<file path="src/rtl/mem_loader.sv">
// Byte-stream memory loader: parses a length-prefixed stream of 16-bit words,
// writes each word to consecutive addresses and verifies a trailing XOR checksum.
module mem_loader #(
    parameter int unsigned WIDTH     = 13,
    parameter logic [15:0] BASE_ADDR = 16'h0000
) (
    input  logic        clock,
    input  logic        reset_n,
    input  logic        start,
    input  logic [7:0]  byte_in,
    input  logic        byte_valid,
    output logic        byte_ready,
    output logic        write_enable,
    output logic [15:0] write_address,
    output logic [15:0] data_in,
    output logic        busy,
    output logic        load_ok,
    output logic        load_err
);

    localparam logic [15:0] ADDR_MASK = 16'((17'd1 << WIDTH) - 17'd1);

    typedef enum logic [2:0] {
        StIdle,
        StLenHi,
        StLenLo,
        StDataHi,
        StDataLo,
        StCheck,
        StDone
    } state_e;

    state_e      r_state, w_state;
    logic [15:0] r_count, w_count;
    logic [15:0] r_index, w_index;
    logic [7:0]  r_csum, w_csum;
    logic [7:0]  r_hi, w_hi;
    logic        r_we, w_we;
    logic [15:0] r_addr, w_addr;
    logic [15:0] r_data, w_data;
    logic        r_ok, w_ok;
    logic        r_err, w_err;
    logic        w_session;
    logic        w_accept;
    logic [15:0] w_index_inc;

    // Ready depends on state only, so there is no path from byte_valid.
    assign w_session   = (r_state != StIdle) && (r_state != StDone);
    assign w_accept    = w_session && byte_valid;
    assign w_index_inc = r_index + 16'd1;

    always_ff @(posedge clock or negedge reset_n) begin
        if (!reset_n) begin
            r_state <= StIdle;
        end else begin
            r_state <= w_state;
        end
    end

    always_ff @(posedge clock or negedge reset_n) begin
        if (!reset_n) begin
            r_count <= '0;
            r_index <= '0;
            r_csum  <= '0;
            r_hi    <= '0;
            r_we    <= 1'b0;
            r_addr  <= '0;
            r_data  <= '0;
            r_ok    <= 1'b0;
            r_err   <= 1'b0;
        end else begin
            r_count <= w_count;
            r_index <= w_index;
            r_csum  <= w_csum;
            r_hi    <= w_hi;
            r_we    <= w_we;
            r_addr  <= w_addr;
            r_data  <= w_data;
            r_ok    <= w_ok;
            r_err   <= w_err;
        end
    end

    always_comb begin
        w_state = r_state;
        w_count = r_count;
        w_index = r_index;
        w_csum  = r_csum;
        w_hi    = r_hi;
        w_we    = 1'b0;
        w_addr  = r_addr;
        w_data  = r_data;
        w_ok    = r_ok;
        w_err   = r_err;
        unique case (r_state)
            StIdle, StDone: begin
                if (start) begin
                    w_state = StLenHi;
                    w_ok    = 1'b0;
                    w_err   = 1'b0;
                    w_index = '0;
                    w_csum  = '0;
                end
            end
            StLenHi: begin
                if (w_accept) begin
                    w_count[15:8] = byte_in;
                    w_csum        = r_csum ^ byte_in;
                    w_state       = StLenLo;
                end
            end
            StLenLo: begin
                if (w_accept) begin
                    w_count[7:0] = byte_in;
                    w_csum       = r_csum ^ byte_in;
                    w_state      = ({r_count[15:8], byte_in} == 16'd0) ? StCheck : StDataHi;
                end
            end
            StDataHi: begin
                if (w_accept) begin
                    w_hi    = byte_in;
                    w_csum  = r_csum ^ byte_in;
                    w_state = StDataLo;
                end
            end
            StDataLo: begin
                if (w_accept) begin
                    // Registered here so the strobe appears the cycle after the accept.
                    w_we    = 1'b1;
                    w_data  = {r_hi, byte_in};
                    w_addr  = (BASE_ADDR + r_index) & ADDR_MASK;
                    w_index = w_index_inc;
                    w_csum  = r_csum ^ byte_in;
                    w_state = (w_index_inc == r_count) ? StCheck : StDataHi;
                end
            end
            StCheck: begin
                if (w_accept) begin
                    if (byte_in == r_csum) begin
                        w_ok = 1'b1;
                    end else begin
                        w_err = 1'b1;
                    end
                    w_state = StDone;
                end
            end
            default: w_state = StIdle;
        endcase
    end

    assign byte_ready    = w_session;
    assign busy          = w_session;
    assign write_enable  = r_we;
    assign write_address = r_addr;
    assign data_in       = r_data;
    assign load_ok       = r_ok;
    assign load_err      = r_err;

endmodule
</file>
<file path="config.mk">
export PLATFORM = asap7
export DESIGN_NAME = mem_loader
export DESIGN_NICKNAME = d
export VERILOG_FILES = /design/src/rtl/mem_loader.sv
export SDC_FILE = /design/constraint.sdc
export NUM_CORES = 1
export LEC_CHECK = 0
export BUFFER_PORTS_ARGS = -buffer_cell BUFx2_ASAP7_75t_R
export CAP_MARGIN = 20
export CORE_MARGIN = 1.2
export CORE_UTILIZATION = 64
export CORNER = BC
export CTS_CLUSTER_DIAMETER = 15
export DETAILED_ROUTE_END_ITERATION = 7
export MAX_ROUTING_LAYER = M5
export PLACE_DENSITY = 0.9
export SLEW_MARGIN = 20
export SYNTH_ARGS = -nofsm -noshare
export SYNTH_HDL_FRONTEND = slang
export SYNTH_SLANG_ARGS = --single-unit
</file>
<file path="constraint.sdc">
# times in ps, capacitances in fF
create_clock -name clock -period 730 [get_ports clock]
set_input_delay 36.5 -clock clock [delete_from_list [all_inputs] [get_ports clock]]
set_output_delay 36.5 -clock clock [all_outputs]
set_load 5 [all_outputs]
</file>
==> metrics, run 1 <==
# clock sinks between 80 and 90; Yosys top cell area share a little under half; max cap viols 0; PostCTS Resize Cnt 0; Die Span X 12.7 µm; # rows 37; Final min period 303 ps; Routed Wire Length 1210 µm; Worst EP required between 700 and 800 ps; crit path cell chain NAND2x1 > NOR2x1 > OAI21x1 > NAND2x1 > OA21x2 > OAI22x1; # setup viols final 0; antenna-violating nets left 0; GP Congestion 0.580; vias per cell 6.95; layout cell share with drive strength beyond 1 26.1%; worst slew pin tran 143 ps; GR M3 Demand/Resource 18.3%; vias in the first global route 4,139; critical path type reg -> reg; post-synth top area cell DFFASRHQNx1; worst-path fanout max 17; Synth Register Bits 83; warnings from Yosys 1; Chip Height 12.7 µm; post-synthesis sequential area ratio 46.6%; CTS tree done; Clk Latency, worst-skew pair 50 ps; Yosys cell types 34; Cells after Synth 463; Fmax 3300 MHz; HPWL Detailed 859 µm; final instance area 75.9 µm²; Min Hold Slack 5.01 ps; Top cell by count, worst path NAND2x1; via count 4,513; Clock power frac 11.8%; Pre-antenna DRT Iters 4; Avg Cell Area, Syn 0.146 µm²; initial core utilization 66.2%; wire length on M3 614 µm; gr ovfl total 0; GR peak layer M2; logic gate share of total power 49.4%; IO Pins 49; Total GRT Usage between 10% and 20%; Core Region 102 µm²; DR WL/cell 1.86 µm; internal power roughly 0.0005 W; critical path endpoint category flop; Power Dens Cells 11,000 mW/mm²; mapped cell area 67.4 µm²; worst hold path class in -> async; Flop pwr share 38.7%; CP max stage delay 76 ps; clock skew 4.84 ps; IO Port Bufs 45; global-route wire length before repair 1980 µm; CP Launch Type flop; Lkg Pwr 35.5 nW; clock slew at reported path FFs 32 ps; M4 WL post-DR 120 µm; grt M4 use between 1.5 and 2%; cts bufs inserted 9; IR Drop Worst-Case VDD 3.04 mV; Area Overhead vs Synth 12.6%; diode count 0; Area contributors post-synth DFFASRHQNx1 (47%), AO21x1 (6.2%), XNOR2x2 (5.0%); initial DRC count 120; DRT M2 WL 441 µm; most frequent cells in the layout DFFASRHQNx1 (83), TIEHIx1 (83), BUFx2 (55); die area 160 µm²; Root Driver BUFx2; switching power 0.000338 W; Switching Share roughly 40%; fin nets 582; CTS Buffer Depth 2; Rel. slew slack 55.3%; Max Slew Vio Count 0; outcome finished, final reports clean; hold buffers post-CTS 1; CP arrival 339 ps; H-tree depth 3; final count of hold timing violations 0; RSZ-0062 raised after global routing no; Fin Setup TNS 0 ps; Tcrit/Tclk final 41.5%; critical path's slowest cell DFFASRHQNx1; pin count of the biggest net entering global routing 59; Cell Area, Placed 73.9 µm²; M2 Use GR 22.8%; drc violations 0; final-layout fill cell count approximately 500; post-CTS setup buffer count 0
kinds of logic (layout without fill, tap and decap cells):
logic type	Yosys count	count (layout)	synth area share, %
xor+xnor	32	32	7.63
flops	83	83	46.6
compound gates	124	124	20.1
other cells	2	86	0.130
simple gates	133	133	18.1
buf+inv	89	117	7.44
path summary, 6_finish.rpt:
check                            startpoint          endpoint  slack (ps)  depth (start not counted)
min                                 reset_n  write_address[1]           5                          2
min reg2reg                write_address[7]  write_address[7]          40                          1
min in group clock               byte_in[4]         r_csum[4]           7                          3
max in group asynchronous           reset_n        r_state[1]         626                          3
max reg2reg                      r_state[1]         r_csum[4]         427                          6
max                              r_state[1]         r_csum[4]         427                          6
per-layer routing:
metal,vias to the layer above,part of all wire (%)
M7,-,0
M6,0,0
M5,0,2.6
M4,39,9.9
M3,328,51
M2,2485,37
M1,1661,-
worst max-delay path, delay by kind of cell (launching register included):
| family | cells | cell delay [ps] |
|---|---|---|
| AND/OR/NAND/NOR | 3 | 104 |
| AO/OA/AOI/OAI | 3 | 107 |
| flip-flops | 1 | 76 |
synthesized netlist by cell type, drive strengths merged:
| cell | instances |
|---|---|
| DFFASRHQN | 83 |
| INV | 51 |
| AO21 | 48 |
| BUF | 38 |
| NOR2 | 35 |
| NAND2 | 34 |
| OA21 | 31 |
| XNOR2 | 22 |
| AND3 | 13 |
| OR3 | 13 |
| AOI21 | 11 |
| OAI22 | 10 |
| XOR2 | 10 |
| OR2 | 9 |
| OR4 | 9 |
| OAI21 | 7 |
| AND2 | 6 |
| OR5 | 6 |
| AND4 | 5 |
| AO32 | 5 |
| AOI211 | 4 |
| NAND3 | 2 |
| OA211 | 2 |
| OA31 | 2 |
| AND5 | 1 |
| AO221 | 1 |
| AO22 | 1 |
| AO31 | 1 |
| OA22 | 1 |
| TIEHI | 1 |
| TIELO | 1 |
stage by stage:
stage          power, W  setup WS [ps]  cells  utilization, %
6_report       0.000836            427    649            74.5
2_1_floorplan  0.000678            479    547               -
3_5_place_dp   0.000740            427    630            72.5
4_1_cts        0.000835            424    647            74.1
5_1_grt        0.000862            417    649            74.5
3_3_place_gp   0.000732            435    630            72.5
power by group through the flow:
stage / combinational [W] / sequential [W] / clock (W)
finish: 0.000413 / 0.000324 / 0.0000989
CTS: 0.000413 / 0.000323 / 0.0000985
floorplan: 0.000368 / 0.000309 / 0
detailed placement: 0.000411 / 0.000328 / 0
global placement: 0.000406 / 0.000326 / 0
global route: 0.000430 / 0.000328 / 0.000104
state kept, by name (all words and copies together) (netlist names):
name / count
data_in: 16
r_count: 16
r_index: 16
write_address: 13
r_csum: 8
r_hi: 8
r_state: 3
load_err: 1
load_ok: 1
write_enable: 1
final cells by class:
type / count / area (µm²) / area share [%]
Clock buffer: 11 / 1.06 / 1.40
Clock inverter: 5 / 0.423 / 0.557
Inverter: 51 / 2.23 / 2.94
Multi-Input combinational cell: 289 / 30.9 / 40.7
Sequential cell: 83 / 31.5 / 41.4
Tap cell: 74 / 2.16 / 2.84
Tie cell: 86 / 3.76 / 4.95
Timing Repair Buffer: 50 / 3.97 / 5.22
No activity file was read; power rests on OpenSTA's default activity.
==> run 2: changes to the inputs <==
- CORE_UTILIZATION: 64 -> 60
- PLACE_DENSITY: 0.9 -> 0.85
- clock period: 730 -> 288 ps (I/O delays scaled with it)
==> run 2 against run 1 <==
Against the previous run: flip-flop and latch count is the same; highest routed layer unchanged; largest cell class unchanged; combinational power increased to 2.6 times the previous value; critical endpoint is now r_state[2]; via count grew 3.8%; cell count increased by 6.3%; power rose to 2.6 times the previous value; hold slack got worse by 2.7 ps; clock power rose by 140%; sequential share of layout area decreased by 1.5 points; first-iteration DRC count is 27% lower.
==> metrics, run 2 (synthesized netlist as in run 1, its figures left out) <==
# rows 38; clock skew around 5.3 ps; H-tree depth 3; # setup viols final 0; initial core utilization 62.4%; Tcrit/Tclk final 90.6%; Rel. slew slack around two thirds; pin count of the biggest net entering global routing 46; commonest non-fill, non-tap cell in the layout BUFx2; vias per cell 6.79; Fmax 3830 MHz; R2R depth 6; IO Port Bufs 45; layout cell share with drive strength beyond 1 30.8%; outcome finished, final reports clean; Root Driver BUFx2; die area about 170 µm²; critical path endpoint category flop; Final min period 261 ps; PostCTS Resize Cnt 0; post-CTS setup buffer count 0; cts bufs inserted 9; CTS Buffer Depth 2; wire length on M3 682 µm; clock slew at reported path FFs 30 ps; antenna-violating nets left 0; worst slew pin tran 111 ps; CTS tree done; Cell Area, Placed 75.2 µm²; global-route wire length before repair about 2200 µm; Die Span X 13.0 µm; Area Overhead vs Synth 16.9%; Lkg Pwr ~38 nW; Max Slew Vio Count 0; CP max stage delay 54 ps; Pre-antenna DRT Iters 3; worst hold path class in -> reg; IR Drop Worst-Case VDD 9.62 mV; DRT M2 WL 458 µm; r2r setup slk about 27 ps; drc violations 0; CP Launch Type flop; RSZ-0062 raised after global routing no; Fin Setup TNS 0 ps; Top cell by count, worst path OR5x1; DR WL/cell 1.91 µm; worst-path fanout max 8; via count 4,684; final count of hold timing violations 0; vias in the first global route roughly 4,400; HPWL Detailed 908 µm; gr ovfl total 0; critical path's slowest cell OR5x1; initial DRC count 88; diode count 0; fin nets 621; worst setup path endpoint r_state[2]; GP Congestion 0.602; Chip Height 13.0 µm; Worst EP required 324 ps; CP arrival 297 ps; crit path from r_index[3]; critical path type reg -> reg; Core Region 108 µm²; final instance area 78.8 µm²; crit path cell chain OR5x1 > OR5x2 > OR2x2 > XNOR2x1 > OR5x1 > OAI21x1; Routed Wire Length 1320 µm; M4 WL post-DR approximately 140 µm; max cap viols 0; IO Pins 49; Reg-to-Reg End r_state[2]; hold buffers post-CTS 27; # clock sinks slightly above 80; most frequent cells in the layout BUFx2 (84), DFFASRHQNx1 (83), TIEHIx1 (83); Power Dens Cells 27,100 mW/mm²; Clk Latency, worst-skew pair 50 ps; FF-to-FF Start r_index[3]; Total GRT Usage 13.1%; top sig layer M5
==> run 2: changes by cell type in the layout (fill, tap and decap cells not counted) <==
cell	before	now
BUFx6f	0	3
INVx4	2	1
BUFx2	55	84
INVx3	2	1
INVx5	1	4
BUFx3	2	11
BUFx12	2	0
BUFx10	1	0
==> run 2: power breakdown <==
group / switching, W / internal, W
sequential: 0.000158 / 0.000646
combinational: 0.000551 / 0.000541
clock: 0.000167 / 0.0000748
==> run 2: through the flow <==
| stage | instances | hold WS [ps] | util (%) | total power [W] | setup slack [ps] |
|---|---|---|---|---|---|
| CTS | 687 | 0.354 | 72.8 | 0.00214 | 29.3 |
| global placement | 644 | 39.4 | 69.6 | 0.00187 | 38.6 |
| global route | 690 | 0.118 | 73.0 | 0.00221 | 19.4 |
| floorplan | 547 | -2.50 | - | 0.00172 | 36.6 |
| finish | 690 | 2.33 | 73.0 | 0.00214 | 27.1 |
| detailed placement | 644 | 39.6 | 69.6 | 0.00189 | 33.3 |
==> run 2: area by class of cell <==
class	count	area (µm²)
Tap cell	76	2.22
Clock inverter	6	0.569
Multi-Input combinational cell	289	30.9
Tie cell	86	3.76
Clock buffer	10	0.831
Sequential cell	83	31.5
Timing Repair Buffer	89	6.87
Fill cell	524	29.2
Inverter	51	2.23
==> run 2: how the worst min path moves through the flow <==
| stage | startpoint | end | slack, ps | cells past startpoint |
|---|---|---|---|---|
| after floorplan | reset_n | data_in[0] | -3 | 0 |
| after global placement | write_address[8] | write_address[8] | 39 | 1 |
| after detailed placement | write_address[8] | write_address[8] | 40 | 1 |
| after CTS | byte_in[4] | r_csum[4] | 0.4 | 4 |
| after global routing | byte_in[1] | data_in[1] | 0.1 | 4 |
| final | byte_in[1] | r_csum[1] | 2 | 4 |
==> run 2: worst max-delay path, delay by kind of cell, from the launching register on <==
kind	cells	cell delay, ps
AND/OR/NAND/NOR	4	168
flip-flops	1	50
XOR/XNOR	1	16
AO/OA/AOI/OAI	1	13
==> run 2: per-layer routing <==
metal  GRT usage (%)  up-vias
M7                 -        -
M6                 -        0
M5              2.48        0
M4              2.60       29
M3              21.1      370
M2              22.7     2544
M1                 -     1741
==> run 3: changes to the inputs <==
- CORE_UTILIZATION: 60 -> 40
- PLACE_DENSITY: 0.85 -> 0.62
==> run 3 against run 2 <==
Against the previous run: clock power rose by 14%; core utilization down 24 points; critical endpoint unchanged; sequential share of layout area down 0.45 points; global-route usage fell by 3.5 points; flip-flop and latch count did not move.
==> metrics, run 3 (synthesized netlist as in run 1, its figures left out) <==
Power Dens Cells 27,100 mW/mm²; Clock power frac 12.7%; layout cell share with drive strength beyond 1 30.4%; logic gate share of total power 49.9%; antenna-violating nets left 0; Max Slew Vio Count 0; via count 4,568; final-layout fill cell count roughly 860; Lkg Pwr ~38 nW; Switching Share 40.7%; vias in the first global route ~4,400; r2r setup slk 29 ps; RSZ-0062 raised after global routing no; switching power between 0.0008 and 0.0009 W; initial DRC count 166; Fin Setup TNS 0 ps; die area 237 µm²; GP Congestion approximately 0.60; Rel. slew slack 58.6%; final count of hold timing violations 0; Root Driver BUFx4; # clock sinks 83; IO Port Bufs 45; CTS Buffer Depth 2; Routed Wire Length 1340 µm; IR Drop Worst-Case VDD 5.53 mV; gr ovfl total 0; pin count of the biggest net entering global routing 37; worst slew pin tran between 100 and 150 ps; outcome finished, final reports clean; CP arrival 295 ps; wire length on M3 661 µm; Final min period 259 ps; cts bufs inserted 9; HPWL Detailed 926 µm; Fmax 3860 MHz; Clk Latency, worst-skew pair 49 ps; initial core utilization 41.2%; PostCTS Resize Cnt 0; Pre-antenna DRT Iters 3; worst hold path class in -> reg; vias per cell approximately 6.5; worst-path fanout max 8; drc violations 0; Total GRT Usage about a tenth; Worst EP required 324 ps; fin nets 618; DRT M2 WL 543 µm; Flop pwr share 37.4%; critical path endpoint category flop; Chip Height between 15 and 20 µm; # setup viols final 0; max cap viols 0; Final Util about half; Tcrit/Tclk final 90.0%; global-route wire length before repair 2190 µm; clock slew at reported path FFs 22 ps; CTS tree done; H-tree depth 3; IO Pins between 40 and 50; diode count 0; DR WL/cell 1.90 µm; Area Overhead vs Synth 18.2%; critical path type reg -> reg; clock skew around 3.6 ps; hold buffers post-CTS 26; Die Span X roughly 15 µm; post-CTS setup buffer count 0; Core Region approximately 160 µm²; most frequent cells in the layout DFFASRHQNx1 (83), TIEHIx1 (83), BUFx2 (71); internal power 0.00128 W; CP Launch Type flop; M4 WL post-DR between 100 and 150 µm; # rows 47
## run 3: path summary, 6_finish.rpt
kind / endpoint / start / cells after the start
hold reg to reg: write_address[8] / write_address[8] / 1
setup reg to reg: r_state[2] / r_index[3] / 6
setup / recovery: r_state[2] / r_index[3] / 6
hold / removal: r_csum[5] / byte_in[5] / 4
max in group asynchronous: r_count[12] / reset_n / 4
min in group asynchronous: write_address[1] / reset_n / 3
## run 3: power by group through the flow
stage               Clock [W]  Sequential [W]  Combinational [W]
global route         0.000291        0.000819            0.00113
CTS                  0.000279        0.000808            0.00108
global placement            0        0.000820            0.00107
finish               0.000274        0.000807            0.00108
floorplan                   0        0.000784           0.000934
detailed placement          0        0.000821            0.00107
## run 3: metal layers
| metal | vias up | global-route usage, % | share of wire, % |
|---|---|---|---|
| M1 | 1734 | - | - |
| M2 | 2587 | 17.1 | 40 |
| M3 | 217 | 14.7 | 49 |
| M4 | 30 | 1.76 | 7.6 |
| M5 | 0 | 2.27 | 2.7 |
| M6 | 0 | - | 0 |
| M7 | - | - | 0 |
## run 3: metrics by stage
step | hold WS, ps | cell area, µm² | setup WS (ps) | power [W] | instances
after floorplan | -2.50 | 71.1 | 36.6 | 0.00172 | 547
after global placement | 39.4 | 75.8 | 36.1 | 0.00189 | 663
after detailed placement | 39.7 | 75.8 | 33.3 | 0.00189 | 663
after CTS | 0.950 | 79.7 | 28.8 | 0.00217 | 705
after global routing | 0.551 | 79.7 | 23.0 | 0.00224 | 705
final | 3.32 | 79.7 | 28.8 | 0.00216 | 705
## run 3: critical path, cell delays in order (launching register included)
cell and delay, ps:
DFFASRHQNx1 49, OR5x1 55, OR5x2 52, OR2x2 24, XNOR2x1 15, OR5x1 36, OAI21x1 12
## run 3: cell type report
| cell class | count | area, µm² | area share (%) |
|---|---|---|---|
| Sequential cell | 83 | 31.5 | 39.5 |
| Multi-Input combinational cell | 289 | 30.9 | 38.7 |
| Timing Repair Buffer | 86 | 6.60 | 8.28 |
| Tie cell | 86 | 3.76 | 4.72 |
| Tap cell | 94 | 2.74 | 3.44 |
| Inverter | 51 | 2.23 | 2.80 |
| Clock inverter | 7 | 1.12 | 1.41 |
| Clock buffer | 9 | 0.919 | 1.15 |
